## src/rtl/regfile_dump_pkg.sv

```systemverilog
// regfile_dump_pkg: shared types and sizing constants for the register-file
// dump engine (FSM state encoding, register count, address/data/byte widths).
package regfile_dump_pkg;

  typedef enum logic [1:0] {
    IDLE = 2'd0,
    LOAD = 2'd1,
    SEND = 2'd2,
    DONE = 2'd3
  } state_t;

  localparam int unsigned NUM_REGS = 32;
  localparam int unsigned ADDR_W   = 5;
  localparam int unsigned DATA_W   = 32;
  localparam int unsigned BYTE_W   = 8;

endpackage

```

## src/rtl/regfile_dump_if.sv

```systemverilog
// regfile_dump_if: valid/ready byte stream from the dump engine to its sink
// (UART or debug link).
//   tx_data  : current byte, driven by master
//   tx_valid : byte offered, driven by master
//   tx_ready : sink accepts byte on a rising edge with tx_valid high
interface regfile_dump_if;
  import regfile_dump_pkg::*;

  logic [BYTE_W-1:0] tx_data;
  logic              tx_valid;
  logic              tx_ready;

  modport master (output tx_data, output tx_valid, input tx_ready);
  modport slave  (input tx_data, input tx_valid, output tx_ready);

endinterface

```

## src/rtl/regfile_dump.sv

```systemverilog
// regfile_dump: walks registers FIRST_REG..LAST_REG through one register-file
// read port and streams each 32-bit word as four bytes, MSB first.
// Ports:
//   clk       : system clock, all state on rising edge
//   rst       : synchronous active-low reset
//   start     : dump request, honoured only in IDLE
//   abort     : synchronous cancel, wins over everything but reset
//   busy      : high in LOAD/SEND/DONE
//   done      : one-cycle pulse after the last byte of LAST_REG is accepted
//   rf_raddr  : registered register-file read address
//   rf_rdata  : register-file read data (combinational from rf_raddr)
//   tx        : byte stream master (tx_data/tx_valid/tx_ready)
module regfile_dump
  import regfile_dump_pkg::*;
#(
  parameter int unsigned FIRST_REG = 0,
  parameter int unsigned LAST_REG  = 31
) (
  input  logic              clk,
  input  logic              rst,
  input  logic              start,
  input  logic              abort,
  output logic              busy,
  output logic              done,
  output logic [ADDR_W-1:0] rf_raddr,
  input  logic [DATA_W-1:0] rf_rdata,
  regfile_dump_if.master    tx
);

  localparam logic [ADDR_W-1:0] FIRST_ADDR = ADDR_W'(FIRST_REG);
  localparam logic [ADDR_W-1:0] LAST_ADDR  = ADDR_W'(LAST_REG);

  state_t            state;
  logic [DATA_W-1:0] shift;
  logic [1:0]        byte_cnt;
  logic              handshake;

  assign handshake = tx.tx_valid & tx.tx_ready;

  // The outgoing byte is always the top of the shift register, so it stays
  // stable through any number of stalled cycles without a separate register.
  assign tx.tx_data = shift[DATA_W-1 -: BYTE_W];

  always_ff @(posedge clk) begin
    if (!rst) begin
      state       <= IDLE;
      rf_raddr    <= FIRST_ADDR;
      tx.tx_valid <= 1'b0;
      busy        <= 1'b0;
      done        <= 1'b0;
      byte_cnt    <= '0;
      shift       <= '0;
    end else if (abort) begin
      state       <= IDLE;
      rf_raddr    <= FIRST_ADDR;
      tx.tx_valid <= 1'b0;
      busy        <= 1'b0;
      done        <= 1'b0;
      byte_cnt    <= '0;
      shift       <= '0;
    end else begin
      done <= 1'b0;
      unique case (state)
        IDLE: begin
          rf_raddr <= FIRST_ADDR;
          if (start) begin
            state <= LOAD;
            busy  <= 1'b1;
          end
        end
        LOAD: begin
          shift       <= rf_rdata;
          byte_cnt    <= '0;
          tx.tx_valid <= 1'b1;
          state       <= SEND;
        end
        SEND: begin
          if (handshake) begin
            shift    <= {shift[DATA_W-BYTE_W-1:0], {BYTE_W{1'b0}}};
            byte_cnt <= byte_cnt + 2'd1;
            if (byte_cnt == 2'd3) begin
              tx.tx_valid <= 1'b0;
              if (rf_raddr == LAST_ADDR) begin
                state <= DONE;
                done  <= 1'b1;
              end else begin
                rf_raddr <= rf_raddr + 5'd1;
                state    <= LOAD;
              end
            end
          end
        end
        DONE: begin
          rf_raddr <= FIRST_ADDR;
          busy     <= 1'b0;
          state    <= IDLE;
        end
        default: state <= IDLE;
      endcase
    end
  end

endmodule

```

## src/flat_wrapper.sv

```systemverilog
// flat-port wrapper written by rule: the top's interface ports become plain ports
module regfile_dump_flat import regfile_dump_pkg::*;
#(
  parameter int unsigned FIRST_REG = 0,
  parameter int unsigned LAST_REG  = 31
)
  (clk, rst, start, abort, busy, done, rf_raddr, rf_rdata, tx_tx_data, tx_tx_valid, tx_tx_ready);
  regfile_dump_if tx_i ();
  input  logic clk;
  input  logic rst;
  input  logic start;
  input  logic abort;
  output logic busy;
  output logic done;
  output logic [ADDR_W-1:0] rf_raddr;
  input  logic [DATA_W-1:0] rf_rdata;
  output wire logic [$bits(tx_i.tx_data)-1:0] tx_tx_data;
  output wire logic [$bits(tx_i.tx_valid)-1:0] tx_tx_valid;
  input wire logic [$bits(tx_i.tx_ready)-1:0] tx_tx_ready;
  assign tx_tx_data = tx_i.tx_data;
  assign tx_tx_valid = tx_i.tx_valid;
  assign tx_i.tx_ready = tx_tx_ready;
  regfile_dump #(.FIRST_REG(FIRST_REG), .LAST_REG(LAST_REG)) u_core (.clk(clk), .rst(rst), .start(start), .abort(abort), .busy(busy), .done(done), .rf_raddr(rf_raddr), .rf_rdata(rf_rdata), .tx(tx_i));
endmodule
```

## config.mk

```make
export PLATFORM = ihp-sg13g2
export DESIGN_NAME = regfile_dump_flat
export DESIGN_NICKNAME = d
export VERILOG_FILES = /design/src/rtl/regfile_dump_pkg.sv /design/src/rtl/regfile_dump_if.sv /design/src/rtl/regfile_dump.sv /design/src/flat_wrapper.sv
export SDC_FILE = /design/constraint.sdc
export NUM_CORES = 1
export LEC_CHECK = 0
export ABC_AREA = 1
export BUFFER_PORTS_ARGS = -buffer_cell sg13g2_buf_2
export CAP_MARGIN = 30
export CORE_ASPECT_RATIO = 0.8
export CORE_MARGIN = 20
export CORE_UTILIZATION = 25
export DETAILED_ROUTE_END_ITERATION = 8
export GPL_TIMING_DRIVEN = 0
export PLACE_DENSITY = 0.48
export SLEW_MARGIN = 0
export SYNTH_ARGS = -nofsm -noshare
export SYNTH_HDL_FRONTEND = slang
export SYNTH_SLANG_ARGS = --single-unit
```

## constraint.sdc

```tcl
create_clock -name clk -period 0.8 [get_ports clk]
set_input_delay 0.16 -clock clk [delete_from_list [all_inputs] [get_ports clk]]
set_output_delay 0.16 -clock clk [all_outputs]
set_load 0.005 [all_outputs]
```

==> reports/results.ini <==
[die]
num_rows = 29
taps = 0
die_area_mm2 = 0.0285
die_w_um = 184
coreArea_mm2 = 0.0157
die_h_um = 155
start_util = 0.263
pin_count = 53

[worst_setup_path]
crit_buf_inv = 6
cp-start-kind = flop
crit_path_max_incr_delay_ps = 200
r2r_cells = 10
crit_path_start = u_core.state[1]
required_ps = 860
critPathKind = reg2reg
cp.arrival_ps = 1130
worstSetupEndpoint = u_core.shift[27]
rr_endpoint = u_core.shift[27]
rr_startpoint = u_core.state[1]
cpMaxStageDelayCell = dfrbpq_2
r2r_slack_ps = -270
cp-end-kind = flop
cp_common_cell = buf_16
cp.depth = 10
critPathMaxFanout = 8
path_cells = inv_4 > nor2_2 > buf_16 > nand2b_2 > nand2_2 > buf_8 > buf_16 > buf_16 > buf_16 > a21oi_2
cp_top_family = buffers and inverters

[clock_network]
clk_path_buf_depth = 2
tritoncts = built
cts.sinks = 44
clockRootBuffer = buf_8
cts_made_buffers = 9
clk_latency_ps = 180
cts-htree-levels = 3
clk_pin_slew_ps = 30

[pwr]
p_comb_frac = 0.085
internal_power_mw = 4.13
clockPowerShare = 0.305
p_sw_frac = 0.172
seqPwrFrac = 0.610
ir_drop_mv = 5.31
power_density_mw_per_mm2 = 826
p_sw_uw = 859
total_power_mw = 4.99
leakage_nw = 635

[global_route]
grt_pass1_vias = 2307
busiest_layer = Metal2
grt_use_total = 0.0499
grt_max_degree = 9
use_metal3 = 0.0885
grt-ovfl-total = 0
antenna_found_initial = 0
grt_pass1_wl_um = 15300
grtUsagemetal2 = 0.113
grt_use_metal4 = 0.000798

[yosys]
synth_area_mm2 = 0.00413
yosys_most_used_dff = dfrbpq_1
syn-instance-count = 255
synth_cell_types = 21
synth_top_cell_by_area = dfrbpq_1
synth_top_area_share = 0.522
synthTopCellsByArea = dfrbpq_1 52%, a21oi_1 12%, nor2b_1 5.9%
ys_seq_area_frac = 0.522
synth_seq_cells = 44
syn_avg_cell_area_um2 = 16.2
ys_warn_count = 1

[placement]
io_buffers = 52
gp_congestion = 0.512
hpwl_um = 7660

[sta]
max_slew.worst_pin.slew_ps = 292
rsz0062_at_grt = true
finalSetupViolations = 43
clock_skew_ps = 2.20
max_freq_ghz = 0.937
layout_min_cycle_time_ps = 1070
fin_ws_ps = -267
drv_slew = 0
drv_fanout = 0
fin_crit_sh = 1.33
slew_headroom = 0.884
finalHoldViolations = 0

[detailed_routing]
first_iter_violations = 69
route.detailed.drc = 0
via_per_inst = 5.10
postRouteAntennaNets = 0
wire_per_inst_um = 25.2
via_count = 2074
firstDrtPassIters = 4
totalWireLength_um = 10200

[final_layout]
multi_input_area_mm2 = 0.00181
area_growth_syn_to_layout_pct = 46.4
seqCellArea_mm2 = 0.00216
n_antenna_cell = 0
layout_commonest_cell = buf_2
layout_common_cells = 62 x buf_2, 44 x tiehi, 42 x dfrbpq_1
post-route-util = 0.385
final_net_count = 439
drive_gt1_frac = 0.386
n_fill_cell = 1035

[status]
status = finished with violations
violations = negative setup slack

[flow_run]
drv_cap = 0

[worst_hold_path]
hp-class = in2reg

## per-layer routing
| metal | wire [um] | vias up |
|---|---|---|
| Metal1 | - | 1148 |
| Metal3 | 5060 | 18 |
| Metal2 | 5130 | 908 |
| Metal4 | 64 | 0 |
| Metal5 | 0 | - |
## power by group through the flow
stage | Combinational [mW] | Clock, mW | Sequential (mW)
CTS | 0.406 | 1.56 | 3.04
floorplan | 0.191 | 0 | 3.07
global placement | 0.311 | 0 | 3.07
global route | 0.467 | 1.62 | 3.05
detailed placement | 0.328 | 0 | 3.07
finish | 0.425 | 1.52 | 3.04
## cells in the mapped netlist, types with 3 or more instances
cell,count
dfrbpq_1,44
nand2_2,5
buf_1,11
nor2b_2,3
inv_2,3
nand3_1,4
nor3_1,3
o21ai_1,26
nand2_1,28
nor2_1,6
a21oi_2,10
a21oi_1,56
buf_2,7
inv_1,8
buf_8,5
nor2_2,3
nor2b_1,27
## state kept, by name (all words and copies together), names as in the netlist
name / cells
u_core.rf_raddr: 5
u_core.state: 2
u_core.done: 1
u_core.shift: 32
u_core.tx.tx_valid: 1
u_core.busy: 1
u_core.byte_cnt: 2
## cells by family after synthesis
family          synth area share
buf+inv                   0.0791
simple gates               0.182
other cells              0.00176
compound gates             0.215
flops                      0.522
## worst min-delay path: stages
cell,delay (ps)
buf_2,60
nand2_1,40
a21oi_2,50
## cell type report
type / instances / area share
flip-flops and latches: 44 / 0.357
multi-input cells: 176 / 0.299
repair buffers: 95 / 0.188
tie cells: 44 / 0.0528
plain buffers: 21 / 0.0489
clock buffers: 12 / 0.0387
inverters: 11 / 0.0114
clock inverters: 4 / 0.00360
## metrics by stage
step	instances	area, um2	setup slack, ps	setup TNS [ps]	hold WS (ps)
after floorplan	298	4470	-32.3	-767	262
after global placement	350	4940	-198	-5990	275
after detailed placement	367	5060	-876	-21440	278
after CTS	402	5840	-273	-9040	146
after global routing	407	6040	-327	-12030	160
final	407	6040	-267	-9430	166
## repair_timing
action	4_1_cts	5_1_grt
endpoints found under the setup margin	42	43
hold buffers	0	0
setup buffers	21	7
endpoints found under the hold margin	0	0
gates resized for setup	65	25
pin swaps	14	13
## worst min-delay path by stage
stage	startpoint	endpoint	slack, ps	depth (start not counted)
after global routing	rf_rdata[2]	u_core.shift[2]	160	3
after CTS	rf_rdata[3]	u_core.shift[3]	150	3
after global placement	u_core.state[0]	u_core.state[0]	280	1
after floorplan	u_core.state[0]	u_core.state[0]	260	1
after detailed placement	u_core.state[0]	u_core.state[0]	280	1
final	rf_rdata[4]	u_core.shift[4]	170	3
Note: power is estimated with default switching activity, not from simulation.
